==> src/rtl/window_minmax_16b_pkg.sv <==
`default_nettype none
// ============================================================================
// Module  : minmax_pkg
// Purpose : Shared constants and FSM state encoding for window_minmax_16b.
// Contents: DATA_W       - sample width (fixed at 16 to match comparator_16b)
//           WIN_LEN_DEF  - default number of samples per window
//           state_e      - IDLE / ACCUM / DONE
// Revision: 1.0 - initial release
// ============================================================================
package minmax_pkg;

  localparam int DATA_W      = 16;
  localparam int WIN_LEN_DEF = 8;

  typedef enum logic [1:0] {
    IDLE  = 2'd0,
    ACCUM = 2'd1,
    DONE  = 2'd2
  } state_e;

endpackage : minmax_pkg
`default_nettype wire

==> src/rtl/window_minmax_16b_if.sv <==
`default_nettype none
// ============================================================================
// Module  : window_minmax_16b_if
// Purpose : Sample-in / result-out bundle for window_minmax_16b.
// Ports   : start            - opens a window (one-cycle pulse)
//           in_valid/in_ready/in_data    - sample handshake
//           out_valid/out_ready          - result handshake
//           max_val/min_val/max_idx/min_idx - window result
//           busy             - block is in ACCUM or DONE
// Modports: master (producer/consumer side), slave (window_minmax_16b)
// Revision: 1.0 - initial release
// ============================================================================
interface window_minmax_16b_if #(
  parameter int WIN_LEN = minmax_pkg::WIN_LEN_DEF
);
  localparam int IDX_W = $clog2(WIN_LEN);

  logic                          start;
  logic                          in_valid;
  logic                          in_ready;
  logic [minmax_pkg::DATA_W-1:0] in_data;
  logic                          out_valid;
  logic                          out_ready;
  logic [minmax_pkg::DATA_W-1:0] max_val;
  logic [minmax_pkg::DATA_W-1:0] min_val;
  logic [IDX_W-1:0]              max_idx;
  logic [IDX_W-1:0]              min_idx;
  logic                          busy;

  modport master (
    output start, in_valid, in_data, out_ready,
    input  in_ready, out_valid, max_val, min_val, max_idx, min_idx, busy
  );

  modport slave (
    input  start, in_valid, in_data, out_ready,
    output in_ready, out_valid, max_val, min_val, max_idx, min_idx, busy
  );

endinterface : window_minmax_16b_if
`default_nettype wire

==> src/rtl/comparator_16b.sv <==
`default_nettype none
// ============================================================================
// Module  : comparator_16b
// Purpose : Existing unsigned 16-bit magnitude comparator consumed by
//           window_minmax_16b (reproduced here so the slice builds alone).
// Ports   : data_a, data_b - unsigned operands
//           a_gt_b, a_lt_b, a_eq_b - one-hot relation flags
// Revision: 1.0 - initial release
// ============================================================================
module comparator_16b (
  input  wire logic [15:0] data_a,
  input  wire logic [15:0] data_b,
  output logic             a_gt_b,
  output logic             a_lt_b,
  output logic             a_eq_b
);

  always_comb begin
    a_gt_b = (data_a >  data_b);
    a_lt_b = (data_a <  data_b);
    a_eq_b = (data_a == data_b);
  end

endmodule : comparator_16b
`default_nettype wire

==> src/rtl/window_minmax_16b.sv <==
`default_nettype none
// ============================================================================
// Module  : window_minmax_16b
// Purpose : Streaming min/max tracker over a window of WIN_LEN unsigned
//           16-bit samples; reports max/min and their window indices on a
//           registered valid/ready result port.
// Ports   : clk   - rising-edge clock
//           rst_n - asynchronous active-low reset
//           bus   - window_minmax_16b_if.slave (sample in, result out)
// Config  : MINMAX_TIE_LATEST_EN - when defined, a sample equal to the stored
//           max/min moves the index to the latest occurrence; otherwise the
//           earliest index is kept.
// Revision: 1.0 - initial release
// ============================================================================
module window_minmax_16b
  import minmax_pkg::*;
#(
  parameter int WIN_LEN = WIN_LEN_DEF
) (
  input wire logic            clk,
  input wire logic            rst_n,
  window_minmax_16b_if.slave  bus
);

  localparam int               IDX_W    = $clog2(WIN_LEN);
  localparam logic [IDX_W-1:0] LAST_IDX = IDX_W'(WIN_LEN - 1);

  state_e              state_q, state_d;
  logic [IDX_W-1:0]    count_q, count_d;
  logic [DATA_W-1:0]   max_q, max_d, min_q, min_d;
  logic [IDX_W-1:0]    max_idx_q, max_idx_d, min_idx_q, min_idx_d;
  logic                in_ready_q, in_ready_d;
  logic                out_valid_q, out_valid_d;
  logic                busy_q, busy_d;

  logic                max_gt, max_lt, max_eq;
  logic                min_gt, min_lt, min_eq;
  logic                accept;
  logic                unused_flags;

  comparator_16b u_cmp_max (
    .data_a (bus.in_data),
    .data_b (max_q),
    .a_gt_b (max_gt),
    .a_lt_b (max_lt),
    .a_eq_b (max_eq)
  );

  comparator_16b u_cmp_min (
    .data_a (bus.in_data),
    .data_b (min_q),
    .a_gt_b (min_gt),
    .a_lt_b (min_lt),
    .a_eq_b (min_eq)
  );

  // Opposite-direction flags are never needed; eq flags only with ties-latest.
  assign unused_flags = ^{max_lt, min_gt, max_eq, min_eq};

  // in_ready_q is only high in ACCUM, so it doubles as the state qualifier.
  assign accept = in_ready_q & bus.in_valid;

  always_comb begin
    state_d   = state_q;
    count_d   = count_q;
    max_d     = max_q;
    min_d     = min_q;
    max_idx_d = max_idx_q;
    min_idx_d = min_idx_q;

    unique case (state_q)
      IDLE: begin
        if (bus.start) begin
          state_d = ACCUM;
          count_d = '0;
        end
      end

      ACCUM: begin
        if (accept) begin
          if (count_q == '0) begin
            // The first sample seeds both trackers; flags against stale
            // stored values are irrelevant here.
            max_d     = bus.in_data;
            min_d     = bus.in_data;
            max_idx_d = '0;
            min_idx_d = '0;
          end else begin
            if (max_gt) begin
              max_d     = bus.in_data;
              max_idx_d = count_q;
            end
`ifdef MINMAX_TIE_LATEST_EN
            else if (max_eq) begin
              max_idx_d = count_q;
            end
`endif
            if (min_lt) begin
              min_d     = bus.in_data;
              min_idx_d = count_q;
            end
`ifdef MINMAX_TIE_LATEST_EN
            else if (min_eq) begin
              min_idx_d = count_q;
            end
`endif
          end

          if (count_q == LAST_IDX) begin
            state_d = DONE;
            count_d = '0;
          end else begin
            count_d = count_q + 1'b1;
          end
        end
      end

      DONE: begin
        // A start coincident with the result handshake chains windows
        // back-to-back; start alone is ignored while a result is pending.
        if (out_valid_q && bus.out_ready) begin
          state_d = bus.start ? ACCUM : IDLE;
          count_d = '0;
        end
      end

      default: begin
        state_d = IDLE;
        count_d = '0;
      end
    endcase

    // Status flags are registered from the next state so every output
    // leaves the block straight from a flop.
    in_ready_d  = (state_d == ACCUM);
    out_valid_d = (state_d == DONE);
    busy_d      = (state_d != IDLE);
  end

  always_ff @(posedge clk or negedge rst_n) begin
    if (!rst_n) begin
      state_q     <= IDLE;
      count_q     <= '0;
      max_q       <= '0;
      min_q       <= '0;
      max_idx_q   <= '0;
      min_idx_q   <= '0;
      in_ready_q  <= 1'b0;
      out_valid_q <= 1'b0;
      busy_q      <= 1'b0;
    end else begin
      state_q     <= state_d;
      count_q     <= count_d;
      max_q       <= max_d;
      min_q       <= min_d;
      max_idx_q   <= max_idx_d;
      min_idx_q   <= min_idx_d;
      in_ready_q  <= in_ready_d;
      out_valid_q <= out_valid_d;
      busy_q      <= busy_d;
    end
  end

  assign bus.in_ready  = in_ready_q;
  assign bus.out_valid = out_valid_q;
  assign bus.busy      = busy_q;
  assign bus.max_val   = max_q;
  assign bus.min_val   = min_q;
  assign bus.max_idx   = max_idx_q;
  assign bus.min_idx   = min_idx_q;

endmodule : window_minmax_16b
`default_nettype wire

==> src/flat_wrapper.sv <==
// flat-port wrapper written by rule: the top's interface ports become plain ports
module window_minmax_16b_flat import minmax_pkg::*;
#(
  parameter int WIN_LEN = WIN_LEN_DEF
)
  (clk, rst_n, bus_start, bus_in_valid, bus_in_data, bus_out_ready, bus_in_ready, bus_out_valid, bus_max_val, bus_min_val, bus_max_idx, bus_min_idx, bus_busy);
  window_minmax_16b_if #(.WIN_LEN(WIN_LEN)) bus_i ();
  input wire logic clk;
  input wire logic rst_n;
  input wire logic [$bits(bus_i.start)-1:0] bus_start;
  input wire logic [$bits(bus_i.in_valid)-1:0] bus_in_valid;
  input wire logic [$bits(bus_i.in_data)-1:0] bus_in_data;
  input wire logic [$bits(bus_i.out_ready)-1:0] bus_out_ready;
  output wire logic [$bits(bus_i.in_ready)-1:0] bus_in_ready;
  output wire logic [$bits(bus_i.out_valid)-1:0] bus_out_valid;
  output wire logic [$bits(bus_i.max_val)-1:0] bus_max_val;
  output wire logic [$bits(bus_i.min_val)-1:0] bus_min_val;
  output wire logic [$bits(bus_i.max_idx)-1:0] bus_max_idx;
  output wire logic [$bits(bus_i.min_idx)-1:0] bus_min_idx;
  output wire logic [$bits(bus_i.busy)-1:0] bus_busy;
  assign bus_i.start = bus_start;
  assign bus_i.in_valid = bus_in_valid;
  assign bus_i.in_data = bus_in_data;
  assign bus_i.out_ready = bus_out_ready;
  assign bus_in_ready = bus_i.in_ready;
  assign bus_out_valid = bus_i.out_valid;
  assign bus_max_val = bus_i.max_val;
  assign bus_min_val = bus_i.min_val;
  assign bus_max_idx = bus_i.max_idx;
  assign bus_min_idx = bus_i.min_idx;
  assign bus_busy = bus_i.busy;
  window_minmax_16b #(.WIN_LEN(WIN_LEN)) u_core (.clk(clk), .rst_n(rst_n), .bus(bus_i));
endmodule
==> config.mk <==
export PLATFORM = asap7
export DESIGN_NAME = window_minmax_16b_flat
export DESIGN_NICKNAME = d
export VERILOG_FILES = /design/src/rtl/window_minmax_16b_pkg.sv /design/src/rtl/window_minmax_16b_if.sv /design/src/rtl/comparator_16b.sv /design/src/rtl/window_minmax_16b.sv /design/src/flat_wrapper.sv
export SDC_FILE = /design/constraint.sdc
export NUM_CORES = 1
export LEC_CHECK = 0
export BUFFER_PORTS_ARGS = -buffer_cell BUFx2_ASAP7_75t_R
export CAP_MARGIN = 25
export CORE_ASPECT_RATIO = 1.4
export CORE_MARGIN = 0.5
export CORE_UTILIZATION = 61
export CORNER = BC
export DETAILED_ROUTE_END_ITERATION = 16
export PLACE_DENSITY = 0.88
export SLEW_MARGIN = 40
export SYNTH_ARGS = -nofsm -noshare
export SYNTH_HDL_FRONTEND = slang
export SYNTH_SLANG_ARGS = --single-unit
==> constraint.sdc <==
# times in ps, capacitances in fF
create_clock -name clk -period 430 [get_ports clk]
set_input_delay 0 -clock clk [delete_from_list [all_inputs] [get_ports clk]]
set_output_delay 0 -clock clk [all_outputs]
set_load 2 [all_outputs]
==> results of run 1 <==
[power breakdown]
| group | switching (W) | leakage [nW] | internal, W |
|---|---|---|---|
| registers | 0.0000859 | 5.22 | 0.000268 |
| clock network | 0.0000538 | 0.500 | 0.0000298 |
| logic | 0.000299 | 21.0 | 0.000339 |
| total | 0.000438 | 26.7 | 0.000637 |
[layout make-up]
cell class / instances / area, sq um / share of cell area (%)
Multi-Input combinational cell: 200 / 24.1 / 43.9
Sequential cell: 44 / 16.7 / 30.3
Timing Repair Buffer: 101 / 7.36 / 13.4
Tap cell: 74 / 2.16 / 3.92
Inverter: 46 / 2.01 / 3.66
Tie cell: 44 / 1.92 / 3.50
Clock buffer: 6 / 0.539 / 0.981
Clock inverter: 2 / 0.175 / 0.318
[worst reg2reg max path: cells and delay by family (launching register included)]
kind                   cells  stage delay (ps)
buffers and inverters      1               20
AND/OR/NAND/NOR            2              103
flip-flops                 1               55
AO/OA/AOI/OAI              2               92
[routing by layer]
layer	vias up	share of wire, %	global-route usage, %
M1	1352	-	-
M2	2017	29	27.1
M3	287	57	32.3
M4	46	10	2.56
M5	0	3.7	3.82
M6	0	0	0
M7	-	0	0
[cell usage in the layout (no fill, tap or decap), types with 9 or more instances in the layout]
| master | count |
|---|---|
| AO221x2 | 15 |
| XOR2x2 | 9 |
| DFFASRHQNx1 | 44 |
| BUFx2 | 106 |
| INVx1 | 46 |
| AO32x1 | 17 |
| AND2x2 | 28 |
| OAI21x1 | 9 |
| TIEHIx1 | 44 |
| AO22x1 | 23 |
| NAND2x1 | 10 |
[sequential cells by signal, indices dropped and copies added, names as in the netlist]
name                  cells
u_core.bus.min_idx        3
u_core.bus.out_valid      1
u_core.count_q            3
u_core.state_q            1
u_core.bus.max_idx        3
u_core.bus.busy           1
u_core.bus.max_val       16
u_core.bus.min_val       16
[logic make-up (layout without fill, tap and decap cells)]
| family | count (synthesis) | after routing | synth area share, % |
|---|---|---|---|
| other cells | 1 | 44 | 0.0981 |
| flops | 44 | 44 | 37.4 |
| buf+inv | 65 | 155 | 8.31 |
| compound gates | 101 | 101 | 29.8 |
| fa+ha+maj | 2 | 2 | 0.589 |
| xor+xnor | 16 | 16 | 5.82 |
| simple gates | 81 | 81 | 17.9 |
[Yosys cell counts, types with 2 or more instances]
cell and number:
BUFx6f 3, XNOR2x2 5, NAND2x1 10, XOR2x2 9, OR5x1 3, AND5x1 2, BUFx3 3, BUFx2 12
AO32x1 17, DFFASRHQNx1 44, OA21x2 5, OR4x2 2, NOR2x1 5, OA22x2 2, AND4x1 5, AND5x2 2
MAJx2 2, AO21x1 7, OR3x1 6, AOI221x1 2, AOI21x1 2, INVx1 46, AO221x2 15, OAI21x1 9
AO22x1 23, AND3x1 3, AOI22x1 7, OR2x2 8, OA211x2 5, AND2x2 28, OA222x2 2, OR2x4 2
[stage by stage]
| step | setup slack, ps | utilization, % |
|---|---|---|
| after floorplan | 197 | - |
| after global placement | 167 | 71.6 |
| after detailed placement | 162 | 71.6 |
| after CTS | 158 | 76.7 |
| after global routing | 137 | 76.7 |
| final | 149 | 76.7 |
[what timing repair did]
action	CTS	global route
setup endpoints to repair	0	0
hold buffers	40	0
endpoints found under the hold margin	81	0
[worst max path at each step]
stage / from / endpoint / slack (ps)
final: u_core.state_q[0] / u_core.bus.min_val[10] / 149
after floorplan: u_core.bus.max_val[14] / u_core.bus.max_val[10] / 197
after detailed placement: u_core.state_q[0] / u_core.bus.min_val[10] / 162
after CTS: u_core.state_q[0] / u_core.bus.min_val[10] / 158
after global placement: u_core.state_q[0] / u_core.bus.min_val[14] / 167
after global routing: u_core.state_q[0] / u_core.bus.min_val[10] / 137
==> impl_results.md, run 1 <==
- M3 routed WL: 556 um
- Status: finished clean
- Design Power: 0.00108 W
- Vias per cell: 7.16
- Setup_tns: 0 ps
- RSZ-0062 raised after global routing: no
- Ports: 62
- Critical Path Source Type: register
- Reg2Reg Depth: 5
- Top cell type's share of synthesized area: 37.4%
- Gpl congestion: 0.570
- First-pass GRT wire length: 1.56 mm
- # port buffers: 61
- Drt wl/cell: 1.90 um
- Num rows: 37
- R2r startpoint: u_core.state_q[0]
- # H-tree levels: 2
- Fillers: 384
- Cell Count, Final, Fillers Out: 517
- Final Cell Area: 55.0 sq um
- Post-synthesis cell count: 310
- Syn_area_per_cell: 0.144 sq um
- Clock root cell: BUFx2
- Prevailing post-synth register cell: DFFASRHQNx1
- Clk slew on worst S/H paths: 31 ps
- Yosys top cell by area: DFFASRHQNx1
- M4 wire length: 102 um
- Layout area overhead: 23.4%
- Placed insts: 469
- Least-Margin Pin Slew: 152 ps
- Fraction of layout cells with a size suffix above 1: 45.6%
- Post-route DRC: 0
- Relative slew slack: 52.6%
- Die Footprint: 91.4 sq um
- CTS tree: done
- Slew Viols, Final: 0
- Initial DRC count: 81
- Core ar.: 71.7 sq um
- Final wirelength: 982 um
- Grt total ovfl: 0
- Hold Fails Final Rpt: 0
- Sink Count: 44
- # setup viols final: 0
- Ant. Diodes: 0
- Cell family with most CP delay: simple AND/OR/NAND/NOR gates
- Skew-Pair Late Insertion Delay: 43 ps
- Synth area leaders: DFFASRHQNx1, AO22x1, AND2x2
- Chip width: 8.22 um
- Post-CTS sizing: 0
- Crit path capture type: register
- Worst path depth: 5
- R2r setup slk: 149 ps
- CP peak stage delay: 64 ps
- Max-Cap Viols: 0
- Worst Hold Class: in2async
- Vias: 3702
- Post-CTS Setup Inserts: 0
- Critical-path top delay cell: AND3x1
- Cell Pwr Density: 19600 nW/um^2
- Register area share after synthesis: 37.4%
- Die Ht: 11.1 um
- Async set or reset register ratio after synthesis: 100%
- Final #Nets: 463
- Post-DP Area: 51.4 sq um
- Count of cell types in the netlist: 46
- Yosys warns: 1
- TritonCTS Buffers: 5
- Antenna Nets Post-Route: 0
- CP required: 459 ps
- Maximum VDD drop: 4.48 mV
- Vias in the first global route: 3375
- M2 WL: 286 um
- Largest net degree at the start of global routing: 45
- Crit-path cells: INVx1, AND3x1, AND3x1, AO21x1, AO22x1
- Dpl hpwl: 651 um
- Worst Clk Skew: 5.24 ps
- Maximum clock path buffer count: 2
- Initial Utilization: 62.1%
- Hold WS: 1.23 ps
- CP arrival: 310 ps
- Flops & latches, synth: 44
- Crit path kind: reg2reg
- DR pass1 iterations: 4
- Crit Reg-Reg Endpoint: u_core.bus.min_val[10]
- Tmin final: 281 ps
- Fmax achieved: 3560 MHz
- GRT Overall Usage: 13.6%
- Crit-path max FO: 24
- Post-Syn Area: 44.6 sq um
- Leak Pwr: 26.7 nW
- Most frequent CP cell: AND3x1
- Buf/Inv on CP: 1
- Final period utilization: 65.4%
(Power assumes the default switching activity.)
==> run 2: changes to the inputs <==
- CORE_UTILIZATION: 61 -> 51
- PLACE_DENSITY: 0.88 -> 0.79
- clock period: 430 -> 240 ps (I/O delays scaled with it)
==> impl_results.md, run 2 (synthesis results as in run 1) <==
- P_sw: 0.000799 W
- Chip width: 8.90 um
- Worst Clk Skew: 3.49 ps
- Antenna Nets Post-Route: 0
- Initial Utilization: 52.7%
- Die Ht: 12.1 um
- Clk slew on worst S/H paths: 21 ps
- Clock root cell: BUFx4
- Core ar.: 84.6 sq um
- Crit path kind: reg2reg
- Fraction of layout cells with a size suffix above 1: 47.7%
- Worst Hold Class: in2reg
- Hold WS: 1.20 ps
- TritonCTS Buffers: 5
- Sequential share of power: 29.7%
- Cell Pwr Density: 35500 nW/um^2
- Slew Viols, Final: 0
- Critical Path Source Type: register
- Initial DRC count: 113
- Hold Fails Final Rpt: 0
- Maximum VDD drop: 8.26 mV
- CTS tree: done
- Gpl congestion: 0.596
- Cell Count, Final, Fillers Out: 541
- Fillers: 468
- R2r setup slk: 5 ps
- # setup viols final: 0
- Drt wl/cell: 1.88 um
- Vias in the first global route: 3460
- Most frequent cells in the layout: BUFx2, INVx1, DFFASRHQNx1, TIEHIx1, AND2x2
- Leading cell type in the layout, fill and taps excluded: BUFx2
- Sw Share: 39.5%
- First-pass GRT wire length: 1.63 mm
- Grt total ovfl: 0
- Largest net degree at the start of global routing: 34
- Vias: 3760
- Tmin final: 235 ps
- Fmax achieved: 4250 MHz
- Internal power: 0.00122 W
- Least-Margin Pin Slew: 118 ps
- Final Cell Area: 56.9 sq um
- Max-Cap Viols: 0
- DR pass1 iterations: 4
- Skew-Pair Late Insertion Delay: 44 ps
- Status: finished clean
- Dpl hpwl: 684 um
- Relative slew slack: 63.3%
- Final #Nets: 481
- # port buffers: 61
- RSZ-0062 raised after global routing: no
- Post-DP Area: 52.9 sq um
- Clk pwr share: 8.8%
- Setup_tns: 0 ps
- Post-route DRC: 0
- Layout area overhead: 27.7%
- Ant. Diodes: 0
- Post-CTS Setup Inserts: 0
- Final period utilization: 98.0%
- Crit path capture type: register
- # H-tree levels: 2
- Placed insts: 490
- Ports: 62
- Final wirelength: 1.02 mm
- Crit-path max FO: 8
- Die Footprint: 107 sq um
- Logic pwr share: 61.5%
- Leak Pwr: 28.2 nW
- Sink Count: 44
- GRT Overall Usage: 12.0%
- CP required: 270 ps
- CP arrival: 265 ps
- Vias per cell: 6.95
- Num rows: 40
- Maximum clock path buffer count: 2
==> run 2: cell count changes in the layout (fill, tap and decap cells not counted), sizes merged <==
cell / before / now
INV: 48 / 47
BUF: 107 / 125
AO32: 18 / 19
==> run 2: timing repair <==
item,in CTS,in global routing
pin swaps,1,0
endpoints found under the setup margin,12,9
gates cloned,1,0
hold buffers,42,0
hold endpoints to repair,82,0
resized for setup,0,1
==> run 2: layout make-up <==
cell class                      instances  area (sq um)  area share, %
Clock inverter                          1        0.0729          0.128
Multi-Input combinational cell        201          24.3           42.6
Tap cell                               80          2.33           4.10
Sequential cell                        44          16.7           29.3
Tie cell                               44          1.92           3.38
Timing Repair Buffer                  118          8.82           15.5
Inverter                               46          2.01           3.53
Clock buffer                            7         0.816           1.43
==> run 2: critical path: stages (launching register included) <==
cell and delay (ps):
DFFASRHQNx1 49, XNOR2x2 29, OR5x1 43, AOI21x1 18, OA21x2 23, AO32x2 31
AO221x2 26
==> run 2: power by group through the flow <==
stage	sequential [W]	clock, W	combinational, W
after floorplan	0.000602	0	0.000955
after global placement	0.000605	0	0.00120
after detailed placement	0.000609	0	0.00122
after CTS	0.000600	0.000179	0.00124
after global routing	0.000610	0.000188	0.00129
final	0.000600	0.000178	0.00124
==> run 2: per-stage QoR <==
step	total power (W)	setup WS [ps]	util, %
after global routing	0.00209	0.236	67.3
final	0.00202	4.77	67.3
after detailed placement	0.00182	2.07	62.5
after floorplan	0.00156	6.76	-
after global placement	0.00181	5.60	62.5
after CTS	0.00202	1.31	67.3
==> run 2: path summary, 6_finish.rpt <==
kind,from,end,cells after the start
setup reg to reg,u_core.bus.max_val[6],u_core.bus.max_val[14],6
max in group asynchronous,rst_n,u_core.bus.min_val[4],5
min in group asynchronous,rst_n,u_core.bus.min_val[13],5
hold reg to reg,u_core.bus.max_idx[2],u_core.bus.max_idx[2],1
hold / removal,bus_out_ready,u_core.bus.out_valid,5
setup / recovery,u_core.bus.max_val[6],u_core.bus.max_val[14],6
==> run 2: metal layers <==
metal  share of wire (%)  global-route usage (%)  vias up  routed length, um
M3                    56                    27.2      254                567
M7                     0                       0        -                  0
M1                     -                       -     1392                  -
M6                     0                       0        0                  0
M4                   9.0                    2.00       43                 92
M5                   3.3                    3.48        0                 34
M2                    32                    25.5     2071                324
==> run 3: changes to the inputs <==
- CORE_ASPECT_RATIO: 1.4 -> 0.9
==> impl_results.md, run 3 (synthesis results as in run 1) <==
- First-pass GRT wire length: 1.74 mm
- Clock root cell: BUFx2
- CP startpoint: u_core.bus.max_val[14]
- Post-route DRC: 0
- Final wirelength: 1.10 mm
- Status: finished clean
- Relative slew slack: 66.6%
- Chip width: 10.9 um
- Cell Pwr Density: 35600 nW/um^2
- # H-tree levels: 2
- Final Cell Area: 56.6 sq um
- Sequential cell area: 16.7 sq um
- Antenna Nets Post-Route: 0
- Initial DRC count: 72
- Final #Nets: 484
- Critical Path Source Type: register
- Vias: 3906
- Hold Path Depth: 5
- Clk slew on worst S/H paths: 30 ps
- Initial Utilization: 52.8%
- Dpl hpwl: 744 um
- Multi-input logic area: 24.3 sq um
- R2r setup slk: 7 ps
- Vias per cell: 7.41
- Fmax achieved: 4290 MHz
- Num rows: 32
- Skew-Pair Late Insertion Delay: 41 ps
- Grt total ovfl: 0
- Tmin final: 233 ps
- GRT Overall Usage: 12.6%
- DR pass1 iterations: 4
- Die Ht: 9.87 um
- Fraction of layout cells with a size suffix above 1: 47.9%
- TritonCTS Buffers: 5
- Layout area overhead: 27.0%
- R2r startpoint: u_core.bus.max_val[14]
- Largest net degree at the start of global routing: 32
- Maximum VDD drop: 8.97 mV
- CP required: 267 ps
- Crit Reg-Reg Endpoint: u_core.bus.max_val[3]
- Reg2Reg Depth: 6
- Vias in the first global route: 3566
- Post-DP Area: 52.6 sq um
- Maximum clock path buffer count: 2
- Final period utilization: 97.2%
- Fillers: 446
- M4 wire length: 146 um
- Most frequent cells in the layout: BUFx2, INVx1, DFFASRHQNx1, TIEHIx1, AND2x2
- Crit path capture type: register
- Crit path kind: reg2reg
- M2 WL: 367 um
- RSZ-0062 raised after global routing: no
- Setup_tns: 0 ps
- CTS tree: done
- Worst Hold Class: in2reg
- Max-Cap Viols: 0
- CP arrival: 261 ps
- Ant. Diodes: 0
- Drt wl/cell: 2.08 um
- Hold Fails Final Rpt: 0
- Worst Clk Skew: 4.42 ps
- Die Footprint: 107 sq um
- Core ar.: 84.4 sq um
- Worst setup endpoint: u_core.bus.max_val[3]
- M3 routed WL: 554 um
- Crit-path max FO: 8
- Sink Count: 44
- Leak Pwr: 28.4 nW
- Leading cell type in the layout, fill and taps excluded: BUFx2
- Slew Viols, Final: 0
- Ports: 62
- Least-Margin Pin Slew: 107 ps
- # port buffers: 61
- # setup viols final: 0
- Gpl congestion: 0.529
[run 3: changes by cell type in the layout (fill, tap and decap cells not counted)]
cell,previous run,this run
BUFx4,5,0
BUFx2,104,108
BUFx3,15,17
BUFx6f,0,1
INVx3,1,0
INVx4,0,1
[run 3: through the flow]
step	power (W)	utilization, %	worst slack [ps]	hold slack (ps)	instances
final	0.00201	67.0	6.71	4.27	527
after global routing	0.00208	67.0	1.45	1.98	527
after CTS	0.00200	66.9	0.713	3.04	526
after detailed placement	0.00184	62.3	2.07	24.6	476
after global placement	0.00181	62.3	5.32	23.5	476
after floorplan	0.00156	-	6.76	-16.9	353
[run 3: final cells by class]
type	count	area share, %
multi-input cells	201	42.9
flip-flops and latches	44	29.5
repair buffers	121	16.2
inverters	46	3.56
tie cells	44	3.40
well taps	64	3.30
clock buffers	6	1.06
clock inverters	1	0.155
[run 3: worst max-delay path, cell delays in order, from the launching register on]
cell	delay [ps]
DFFASRHQNx1	49
XOR2x2	29
AND5x2	31
AND5x2	30
OA21x2	22
AO32x2	31
AO221x2	26
[run 3: what timing repair did]
action / 4_1_cts / 5_1_grt
gates resized for setup: 0 / 1
gates cloned: 0 / 1
pin swaps: 1 / 1
setup endpoints to repair: 12 / 17
hold buffers: 42 / 0
setup buffers: 1 / 0
hold endpoints to repair: 81 / 0
[run 3: routing by layer]
layer / vias to the layer above / global-route usage (%) / part of all wire [%]
M1: 1397 / - / -
M2: 2137 / 29.7 / 33
M3: 330 / 26.5 / 51
M4: 40 / 2.43 / 13
M5: 2 / 2.42 / 2.5
M6: 0 / 0 / 0
M7: - / 0 / 0
[run 3: worst min path at each step]
stage / from / endpoint / slack, ps
floorplan: rst_n / u_core.bus.busy / -17
global placement: bus_out_ready / u_core.bus.out_valid / 24
finish: bus_in_data[2] / u_core.bus.min_val[2] / 4
global route: bus_in_data[14] / u_core.bus.min_val[14] / 2
CTS: bus_in_data[12] / u_core.bus.min_val[12] / 3
detailed placement: bus_out_ready / u_core.bus.out_valid / 25
[run 3: power breakdown]
| group | switching (W) | leakage (nW) | total (W) | internal, W |
|---|---|---|---|---|
| Clock | 0.0000940 | 0.511 | 0.000154 | 0.0000596 |
| Sequential | 0.000120 | 5.22 | 0.000600 | 0.000480 |
| Combinational | 0.000596 | 22.7 | 0.00126 | 0.000663 |
| Total | 0.000810 | 28.4 | 0.00201 | 0.00120 |
